### src/rtl/ika3012_pkg.sv
// Shared widths and the floating-point word layout for the YM3012-style DAC receiver.
package ika3012_pkg;

  localparam int FP_MANT_W  = 10;
  localparam int FP_EXP_W   = 3;
  localparam int PCM_W      = 16;
  localparam int FRAME_BITS = FP_MANT_W + FP_EXP_W;

  typedef struct packed {
    logic [FP_EXP_W-1:0]  exp;
    logic [FP_MANT_W-1:0] mant;
  } fp_word_t;

endpackage

### src/rtl/ika3012_fp2lin.sv
// One-cycle registered converter: 10-bit mantissa / 3-bit exponent word to signed linear PCM.
module ika3012_fp2lin
  import ika3012_pkg::*;
#(
  parameter bit SIGN_INV = 1'b1
) (
  input  logic             i_EMUCLK,
  input  logic             i_MRST,
  input  logic             load,
  input  fp_word_t         word,
  output logic [PCM_W-1:0] pcm,
  output logic             valid
);

  logic [FP_MANT_W-1:0] m;
  logic [PCM_W-1:0]     m_ext;
  logic [FP_EXP_W-1:0]  shamt;
  logic [PCM_W-1:0]     lin;

  always_comb begin
    m     = SIGN_INV ? {~word.mant[FP_MANT_W-1], word.mant[FP_MANT_W-2:0]} : word.mant;
    m_ext = {{(PCM_W-FP_MANT_W){m[FP_MANT_W-1]}}, m};
    shamt = word.exp - 3'd1;
    // A left shift of the sign-extended value is exact: at most 6 places keeps it in 16 bits.
    lin   = (word.exp == '0) ? '0 : (m_ext << shamt);
  end

  always_ff @(posedge i_EMUCLK) begin
    if (i_MRST) begin
      pcm   <= '0;
      valid <= 1'b0;
    end else begin
      valid <= load;
      if (load) pcm <= lin;
    end
  end

endmodule

### src/rtl/ika3012_dac_rx.sv
// SO bitstream deserialiser with SH1/SH2 falling-edge latches feeding two fp-to-linear decoders.
module ika3012_dac_rx
  import ika3012_pkg::*;
#(
  parameter int MIN_BITS = 13,
  parameter bit SIGN_INV = 1'b1
) (
  input  logic             i_EMUCLK,
  input  logic             i_MRST,
  input  logic             i_phi1_NCEN_n,
  input  logic             i_SO,
  input  logic             i_SH1,
  input  logic             i_SH2,
  output logic [PCM_W-1:0] o_L,
  output logic [PCM_W-1:0] o_R,
  output logic             o_L_VALID,
  output logic             o_R_VALID,
  output logic             o_FRAME_ERR
);

  localparam logic [4:0] MIN_CNT = 5'(MIN_BITS);

  logic [FRAME_BITS-1:0] sr, sr_next;
  logic [4:0]            bitcnt;
  logic                  sh1_z, sh2_z;
  logic                  sample, sh1_fall, sh2_fall, frame_ok;
  fp_word_t              raw_l, raw_r;
  logic                  req_l, req_r;
  logic [PCM_W-1:0]      pcm_l, pcm_r;
  logic                  dec_vld_l, dec_vld_r;

  always_comb begin
    sample   = ~i_phi1_NCEN_n;
    sh1_fall = sample & sh1_z & ~i_SH1;
    sh2_fall = sample & sh2_z & ~i_SH2;
    sr_next  = {i_SO, sr[FRAME_BITS-1:1]};
    frame_ok = (bitcnt >= MIN_CNT);
  end

  always_ff @(posedge i_EMUCLK) begin
    if (i_MRST) begin
      sr          <= '0;
      bitcnt      <= '0;
      sh1_z       <= 1'b0;
      sh2_z       <= 1'b0;
      raw_l       <= '0;
      raw_r       <= '0;
      req_l       <= 1'b0;
      req_r       <= 1'b0;
      o_FRAME_ERR <= 1'b0;
    end else begin
      req_l       <= 1'b0;
      req_r       <= 1'b0;
      o_FRAME_ERR <= 1'b0;
      if (sample) begin
        sr    <= sr_next;
        sh1_z <= i_SH1;
        sh2_z <= i_SH2;
        if (sh1_fall || sh2_fall) begin
          // The bit arriving with the strobe also opens the next frame's count.
          bitcnt <= 5'd1;
          if (frame_ok) begin
            if (sh1_fall) raw_l <= fp_word_t'(sr_next);
            if (sh2_fall) raw_r <= fp_word_t'(sr_next);
            req_l <= sh1_fall;
            req_r <= sh2_fall;
          end else begin
            o_FRAME_ERR <= 1'b1;
          end
        end else if (bitcnt != 5'd31) begin
          bitcnt <= bitcnt + 5'd1;
        end
      end
    end
  end

  ika3012_fp2lin #(.SIGN_INV(SIGN_INV)) u_fp2lin_l (
    .i_EMUCLK (i_EMUCLK),
    .i_MRST   (i_MRST),
    .load     (req_l),
    .word     (raw_l),
    .pcm      (pcm_l),
    .valid    (dec_vld_l)
  );

  ika3012_fp2lin #(.SIGN_INV(SIGN_INV)) u_fp2lin_r (
    .i_EMUCLK (i_EMUCLK),
    .i_MRST   (i_MRST),
    .load     (req_r),
    .word     (raw_r),
    .pcm      (pcm_r),
    .valid    (dec_vld_r)
  );

  always_ff @(posedge i_EMUCLK) begin
    if (i_MRST) begin
      o_L       <= '0;
      o_R       <= '0;
      o_L_VALID <= 1'b0;
      o_R_VALID <= 1'b0;
    end else begin
      o_L_VALID <= dec_vld_l;
      o_R_VALID <= dec_vld_r;
      if (dec_vld_l) o_L <= pcm_l;
      if (dec_vld_r) o_R <= pcm_r;
    end
  end

endmodule

### config.mk
export PLATFORM = ihp-sg13g2
export DESIGN_NAME = ika3012_dac_rx
export DESIGN_NICKNAME = d
export VERILOG_FILES = /design/src/rtl/ika3012_pkg.sv /design/src/rtl/ika3012_fp2lin.sv /design/src/rtl/ika3012_dac_rx.sv
export SDC_FILE = /design/constraint.sdc
export NUM_CORES = 1
export LEC_CHECK = 0
export BUFFER_PORTS_ARGS = -buffer_cell sg13g2_buf_1
export CORE_UTILIZATION = 55
export CTS_BUF_LIST = sg13g2_buf_2 sg13g2_buf_4 sg13g2_buf_8
export DETAILED_ROUTE_END_ITERATION = 10
export HOLD_SLACK_MARGIN = 0.06
export PLACE_DENSITY = 0.81
export REMOVE_ABC_BUFFERS = 1
export SYNTH_ARGS = -nofsm -noshare
export SYNTH_HDL_FRONTEND = slang
export SYNTH_HIERARCHICAL = 1
export SYNTH_SLANG_ARGS = --single-unit
### constraint.sdc
create_clock -name i_EMUCLK -period 3.27 [get_ports i_EMUCLK]
set_clock_uncertainty 0.05 [all_clocks]
set_input_delay 0.1635 -clock i_EMUCLK [delete_from_list [all_inputs] [get_ports i_EMUCLK]]
set_output_delay 0.1635 -clock i_EMUCLK [all_outputs]
set_load 0.02 [all_outputs]
# Word-level counts from Yosys, hierarchy flattened
# Index checks and enable logic that the tools add are counted.
[op_classes]
add_sub_neg = 3
order_cmp = 1
eq_ne = 1
n_shift = 2
n_mux = 5
n_bitwise = 11
n_reduce_logical = 9
[ops]
columns = ["op", "n"]
rows = [
  ["16-bit 2-to-1 mux", 2],
  ["16-bit by 3-bit << shifter with 16-bit output", 2],
  ["5-bit 2-to-1 mux", 2],
  ["4-bit AND reduction", 2],
  ["1-bit NOT", 7],
  ["3-bit logical NOT", 2],
  ["3-bit by 1-bit subtractor with 3-bit output, second input constant", 2],
  ["5-bit by 1-bit adder with 5-bit output, second input constant", 1],
  ["5-bit by 4-bit greater-or-equal comparator with 1-bit output, second input constant", 1],
  ["5-bit inequality test, second input constant", 1],
  ["1-bit bitwise AND", 4],
  ["4-bit OR reduction", 1],
  ["3-bit OR reduction", 1],
  ["2-bit AND reduction", 1],
  ["2-bit nonzero test", 1],
  ["1-bit logical OR", 1],
  ["1-bit 2-to-1 mux", 1],
]
[word_totals]
reg_bits = 117
in_bits = 6
wordCells = 51

# Depth between registers and ports, before layout
# Gate-level depths: netlist of run 1.
[logic_depth]
word_depth = 6
mapped_depth = 6
mapped_depth_nobuf = 4

# By module
# The synthesis of run 1 kept the hierarchy.
[modules_own_cells]
columns = ["mod", "instances", "cells_each", "area_each_um2", "seq_area_each_um2"]
rows = [
  ["ika3012_dac_rx", 1, 344, 6584.5, 4017.1],
  ["ika3012_fp2lin", 2, 119, 2126.2, 832.8],
]

# Worst setup path before layout of run 1
# Ideal clock, no wire load.
[synth_timing]
path_type = "flip-flop to flip-flop"
startpoint = "reg raw_l[10] in the netlist's numbering"
endpoint = "reg u_fp2lin_l.pcm[6]"
setup_time_ns = 0.132
t_arrival_ns = 0.851
t_required_ns = 3.088
path_slack_ns = 2.237
path_stages_with_launch = 6
path_buffers = 1
path_cell_list = "dfrbpq_1 buf_16 nor2_2 xnor2_1 and2_1 a221oi_1"
[synth_between]
elab_chain_len = 3
[synth_lines]
columns = ["element", "line", "source"]
rows = [
  ["start, declared", "ika3012_dac_rx.sv:27", "fp_word_t raw_l, raw_r;"],
  ["start signal, assigned", "ika3012_dac_rx.sv:63", "if (sh1_fall) raw_l <= fp_word_t'(sr_next);"],
  ["3-bit by 1-bit subtractor with 3-bit output", "ika3012_fp2lin.sv:23", "shamt = word.exp - 3'd1;"],
  ["16-bit by 3-bit << shifter with 16-bit output", "ika3012_fp2lin.sv:25", "lin = (word.exp == '0) ? '0 : (m_ext << shamt);"],
  ["16-bit 2-to-1 mux (*)", "ika3012_fp2lin.sv:25", ""],
  ["end signal, assigned", "ika3012_fp2lin.sv:34", "if (load) pcm <= lin;"],
  ["end, declared", "ika3012_fp2lin.sv:11", "output logic [PCM_W-1:0] pcm,"],
]
# Mark *: on every way between the ends. The rest lies on a longest branch, timed or not.
# A chain may end at the register's enable or synchronous reset.

# Worst setup path in the final report of run 1
[layout_timing]
startpoint = "reg raw_r[11] in the netlist's numbering"
endpoint = "reg u_fp2lin_r.pcm[2]"
[layout_between]
elab_chain_len = 3
[layout_lines]
columns = ["element", "line", "source"]
rows = [
  ["start, declared", "ika3012_dac_rx.sv:27", ""],
  ["start signal, assigned", "ika3012_dac_rx.sv:64", "if (sh2_fall) raw_r <= fp_word_t'(sr_next);"],
  ["3-bit by 1-bit subtractor with 3-bit output", "ika3012_fp2lin.sv:23", ""],
  ["16-bit by 3-bit << shifter with 16-bit output", "ika3012_fp2lin.sv:25", ""],
  ["16-bit 2-to-1 mux (*)", "ika3012_fp2lin.sv:25", ""],
  ["end signal, assigned", "ika3012_fp2lin.sv:34", ""],
  ["end, declared", "ika3012_fp2lin.sv:11", ""],
]
# Marks and branches as above.

==> results of run 1 <==
==> power by group through the flow <==
stage	Clock, mW	Sequential [mW]	Combinational (mW)
2_1_floorplan	0	1.95	0.0258
3_3_place_gp	0	1.95	0.0481
3_5_place_dp	0	1.95	0.0499
4_1_cts	1.62	1.93	0.0540
5_1_grt	1.70	1.93	0.0646
6_report	1.61	1.93	0.0570
==> Yosys cell counts <==
| library cell | number |
|---|---|
| a21oi_1 | 66 |
| a21oi_2 | 3 |
| a221oi_1 | 8 |
| a22oi_1 | 12 |
| and2_1 | 5 |
| and2_2 | 1 |
| and4_1 | 1 |
| buf_1 | 31 |
| buf_16 | 5 |
| buf_2 | 3 |
| buf_4 | 1 |
| buf_8 | 1 |
| dfrbpq_1 | 116 |
| inv_1 | 10 |
| mux2_1 | 30 |
| mux4_1 | 20 |
| nand2_1 | 69 |
| nand2b_1 | 56 |
| nand3_1 | 11 |
| nand3b_1 | 4 |
| nor2_1 | 32 |
| nor2_2 | 2 |
| nor2b_1 | 48 |
| nor2b_2 | 1 |
| nor3_1 | 4 |
| nor3_2 | 1 |
| nor4_1 | 6 |
| o21ai_1 | 25 |
| or2_1 | 2 |
| or3_1 | 1 |
| tiehi | 3 |
| xnor2_1 | 4 |
==> flip-flops by register name (all words and copies together), names as in the netlist <==
signal	flops
bitcnt	5
o_FRAME_ERR	1
o_L	16
o_L_VALID	1
o_R	16
o_R_VALID	1
raw_l	13
raw_r	13
req_l	1
req_r	1
sh1_z	1
sh2_z	1
sr	12
u_fp2lin_l/pcm	16
u_fp2lin_l/valid	1
u_fp2lin_r/pcm	16
u_fp2lin_r/valid	1
==> path summary, 6_finish.rpt <==
check	startpoint	to	slack [ns]	depth (start not counted)
worst min-delay path	o_R[12]$_SDFFE_PP0P_	o_R[12]$_SDFFE_PP0P_	0.25	2
worst max register to register	raw_r[11]$_SDFFE_PP0P_	u_fp2lin_r/pcm[2]$_SDFFE_PP0P_	1.79	6
worst max-delay path	raw_r[11]$_SDFFE_PP0P_	u_fp2lin_r/pcm[2]$_SDFFE_PP0P_	1.79	6
worst min register to register	o_R[12]$_SDFFE_PP0P_	o_R[12]$_SDFFE_PP0P_	0.25	2
==> through the flow <==
| step | power [mW] | std cells | instance area [µm²] | util (%) | setup WS [ns] |
|---|---|---|---|---|---|
| 6_report | 3.60 | 813 | 13100 | 69.0 | 1.79 |
| 4_1_cts | 3.61 | 813 | 13100 | 69.0 | 1.81 |
| 3_3_place_gp | 1.99 | 747 | 11800 | 62.2 | 1.90 |
| 5_1_grt | 3.70 | 813 | 13100 | 69.0 | 1.71 |
| 3_5_place_dp | 2.00 | 747 | 11800 | 62.2 | 1.83 |
| 2_1_floorplan | 1.97 | 654 | 11100 | - | 1.97 |
==> worst max-delay path, cell delays in order, from the launching register on <==
cell,delay [ns]
dfrbpq_1,0.25
buf_1,0.28
buf_1,0.25
mux2_1,0.21
a22oi_1,0.13
nand3b_1,0.11
a21oi_1,0.07
==> cell families after synthesis <==
| logic type | synth area share (%) |
|---|---|
| simple gates | 19.2 |
| flops | 52.4 |
| compound gates | 10.3 |
| buf+inv | 5.27 |
| mux | 12.1 |
| xor+xnor | 0.536 |
| other cells | 0.201 |
==> routing by layer <==
metal	track usage, %	routed length (µm)
Metal3	11.5	7380
Metal5	0	0
Metal2	21.8	9770
Metal4	0.103	489
==> final cells by class <==
class | instances | area [µm²] | area share [%]
repair buffers | 98 | 757 | 5.77
clock inverters | 12 | 65.3 | 0.498
tie cells | 116 | 842 | 6.42
clock buffers | 49 | 1160 | 8.81
multi-input cells | 412 | 4560 | 34.8
flip-flops and latches | 116 | 5680 | 43.3
inverters | 10 | 54.4 | 0.415
==> flow_summary.toml, run 1 <==
[clocking]
clkSlewWorstSetupHoldPaths_ns = 0.02
cts.sinks = 116
clockBufferDepth = 3
cts_made_buffers = 49
htreeDepth = 5
cts_setup_buffers = 0
cts_root_buf = "buf_8"
tritoncts = "done"
insertion_delay_ns = 0.30
ctsHoldBuffers = 5
cts_resized = 0

[global_routing]
grt_max_degree = 17
grt_pass1_vias = 4642
overflow = 0
track_usage_pct = 8.04
grt_pass1_wl_mm = 29.2
antenna_found_initial = 0

[route]
wl_mm = 17.6
firstDrtPassIters = 4
routed_via_density = 5.69
drc = 0
routedWlPerCell_um = 21.7
routed-via-count = 4626
route.antenna.remaining_nets = 0
drtIter0Drc = 234

[power]
p_leak_nw = 446
switching_share_pct = 15.2
seq_power_share_pct = 53.7
p_per_area_nw_per_um2 = 274
pwr-share-comb_pct = 1.6
clockPowerShare_pct = 44.7
intPower_mw = 3.05
peakVddDrop_v = 0.00282
p_switching_mw = 0.548

[setup_path]
crit_type = "reg -> reg"
crit_arrival_ns = 1.59
worstPathRequired_ns = 3.39
crit_path_start_kind = "register"
crit_path_max_fanout = 8
endpoint_kind = "register"

[timing]
tightest_slew_ns = 0.380
finalCritPeriodShare_pct = 45.2
drv_fanout = 1
finalSetupViolCount = 0
max_freq_ghz = 0.677
finalHoldViolations = 0
period_needed_ns = 1.48
slew_headroom_pct = 84.8
hold_slack_ns = 0.246
setup_tns_ns = 0
rsz0062_at_grt = "no"
slew_viol_final = 0

[layout]
drive_above_1_share_pct = 7.01
fin_nets = 809
final_cell_mix = "dfrbpq_1 (116), tiehi (116), buf_1 (93), nand2_1 (69), a21oi_1 (66)"
area_growth_pct = 21.0
nFillCells = 871
diodes = 0

[outcome]
outcome = "complete, but fails checks"
violations = "fanout limit"

[yosys]
yosysTopAreaCellShare_pct = 52.4
ys_types = 32
synth_largest_area_cell = "dfrbpq_1"
yosysSeqAreaShare_pct = 52.4
syn-cell-area_um2 = 10800
yosys_register_bits = 116
synth_area_leaders = "dfrbpq_1 (52%), mux4_1 (7.0%), a21oi_1 (5.5%)"
synth_cells = 582
ys_warn_count = 5
syn_avg_cell_area_um2 = 18.6

[placement]
routabilityCongestion = 0.470
numPortBuffers = 40
hpwl_mm = 12.9

[floorplan]
start_util_pct = 57.0
fp.dieW_um = 175
taps = 0
dieHeight_um = 175
rows = 36
io_pins = 41
coreArea_um2 = 19000
design.die.area_um2 = 30800

[min_path]
hold_class = "reg -> reg"

[run]
drv_cap = 0
(Power assumes the default switching activity.)
==> run 2, diff against run 1 <==
--- a/config.mk
+++ b/config.mk
@@ -10,7 +10,7 @@
 export CTS_BUF_LIST = sg13g2_buf_2 sg13g2_buf_4 sg13g2_buf_8
 export DETAILED_ROUTE_END_ITERATION = 10
 export HOLD_SLACK_MARGIN = 0.06
-export PLACE_DENSITY = 0.81
+export PLACE_DENSITY = 0.84
 export REMOVE_ABC_BUFFERS = 1
 export SYNTH_ARGS = -nofsm -noshare
 export SYNTH_HDL_FRONTEND = slang
==> constraint.sdc (replaced) <==
create_clock -name i_EMUCLK -period 1.3 [get_ports i_EMUCLK]
set_clock_uncertainty 0.05 [all_clocks]
set_input_delay 0.065 -clock i_EMUCLK [delete_from_list [all_inputs] [get_ports i_EMUCLK]]
set_output_delay 0.065 -clock i_EMUCLK [all_outputs]
set_load 0.02 [all_outputs]
==> flow_summary.toml, run 2 (synthesized netlist as in run 1, its figures left out) <==
[floorplan]
taps = 0
start_util_pct = 57.0
rows = 36
dieHeight_um = 175
design.die.area_um2 = 30800
fp.dieW_um = 175
coreArea_um2 = 19000
io_pins = 41

[setup_path]
timing.rr.start = "raw_l[10]$_SDFFE_PP0P_"
r2r_setup_slack_ns = 0.05
rr_endpoint = "u_fp2lin_l/pcm[14]$_SDFFE_PP0P_"
crit_arrival_ns = 1.37
crit_path_start_kind = "register"
cp_slowest_stage_delay_ns = 0.31
worstPathRequired_ns = 1.42
endpoint_kind = "register"
worstRegToRegCells = 5
crit_type = "reg -> reg"
crit_path_cell_trace = "buf_1, xnor2_1, o21ai_1, nand2_1, a21oi_1"
crit_buf_inv = 1
crit_path_max_fanout = 8
critical-path-top-delay-family = "flip-flops"
slowest_stage = "dfrbpq_1"

[global_routing]
grt_pass1_wl_mm = 30.5
antenna_found_initial = 0
grt_max_degree = 17
overflow = 0
track_usage_pct = 8.42
grt_pass1_vias = 4816

[placement]
numPortBuffers = 40
pre_cts_slack_ns = 0.101
dpl_cell_area_um2 = 11900
hpwl_mm = 13.3
routabilityCongestion = 0.470

[layout]
area_growth_pct = 21.8
fin_nets = 818
stdcell_area_um2 = 13200
drive_above_1_share_pct = 7.66
final_util_pct = 69.4
final_cell_mix = "dfrbpq_1 (116), tiehi (116), buf_1 (97), nand2_1 (69), a21oi_1 (66)"
diodes = 0

[timing]
period_needed_ns = 1.25
finalHoldViolations = 0
slew_headroom_pct = 84.7
drv_fanout = 1
finalCritPeriodShare_pct = 95.8
finalSetupViolCount = 0
max_freq_ghz = 0.803
setup_slack_ns = 0.0546
tightest_slew_ns = 0.384
setup_tns_ns = 0
slew_viol_final = 0

[run]
drv_cap = 0

[route]
drtIter0Drc = 312
routedWlPerCell_um = 24.0
wl_mm = 19.7
routed_via_density = 6.06
route.antenna.remaining_nets = 0
routed-via-count = 4979
drc = 0
firstDrtPassIters = 4

[outcome]
outcome = "complete, but fails checks"
violations = "fanout limit"

[clocking]
cts_setup_buffers = 0
clkSlewWorstSetupHoldPaths_ns = 0.03
cts_root_buf = "buf_8"
cts.sinks = 116
tritoncts = "done"
htreeDepth = 5
insertion_delay_ns = 0.31
clockBufferDepth = 3
cts_made_buffers = 49

[min_path]
min_path_cells = 4
hp-start = "i_MRST"
hold_end = "u_fp2lin_l/pcm[6]$_SDFFE_PP0P_"
hold_class = "in -> reg"

[power]
p_leak_nw = 449
power_mw = 9.10
p_per_area_nw_per_um2 = 690
peakVddDrop_v = 0.00982
run 2: worst min-delay path, stage by stage:
cell	delay (ns)
buf_1	0.15
inv_1	0.08
o21ai_1	0.06
a221oi_1	0.04
run 2: area by class of cell:
type	count	area, µm²
clock buffers	49	1160
clock inverters	12	65.3
fillers	832	5810
inverters	10	54.4
multi-input cells	412	4560
flip-flops and latches	116	5680
tie cells	116	842
repair buffers	107	835
run 2: worst max path at each step:
stage | slack, ns | end | start | cells past startpoint
2_1_floorplan | 0.004 | u_fp2lin_l/pcm[6]$_SDFFE_PP0P_ | raw_l[11]$_SDFFE_PP0P_ | 4
3_3_place_gp | 0.15 | raw_r[0]$_SDFFE_PP0P_ | bitcnt[1]$_SDFFE_PP0P_ | 5
3_5_place_dp | 0.10 | raw_r[7]$_SDFFE_PP0P_ | bitcnt[1]$_SDFFE_PP0P_ | 5
4_1_cts | 0.08 | u_fp2lin_l/pcm[5]$_SDFFE_PP0P_ | raw_l[11]$_SDFFE_PP0P_ | 5
5_1_grt | -0.01 | u_fp2lin_l/pcm[5]$_SDFFE_PP0P_ | raw_l[11]$_SDFFE_PP0P_ | 4
6_report | 0.05 | u_fp2lin_l/pcm[14]$_SDFFE_PP0P_ | raw_l[10]$_SDFFE_PP0P_ | 5
run 2: metrics by stage:
| step | hold slack, ns | instances |
|---|---|---|
| floorplan | 0.0677 | 654 |
| global placement | 0.204 | 757 |
| detailed placement | 0.218 | 757 |
| CTS | 0.0901 | 822 |
| global route | 0.0832 | 822 |
| finish | 0.0852 | 822 |
run 2: timing repair:
action,4_1_cts,5_1_grt
setup endpoints to repair,0,1
hold endpoints to repair,8,0
resized for setup,0,1
hold buffers,4,0
run 2: where the power goes:
part | total (mW) | switching [mW] | internal (mW)
clock network | 4.09 | 1.31 | 2.78
logic | 0.150 | 0.108 | 0.0418
registers | 4.86 | 0.00611 | 4.85
total | 9.10 | 1.43 | 7.67
run 2: routing by layer:
layer   wire [µm]  vias to the layer above  GRT usage, %  share of wire (%)
Metal5         12                        -             0              0.061
Metal4       1240                        2         0.412                6.3
Metal3       7590                      211          11.4                 38
Metal2      10900                     2294          23.4                 55
Metal1          -                     2472             -                  -
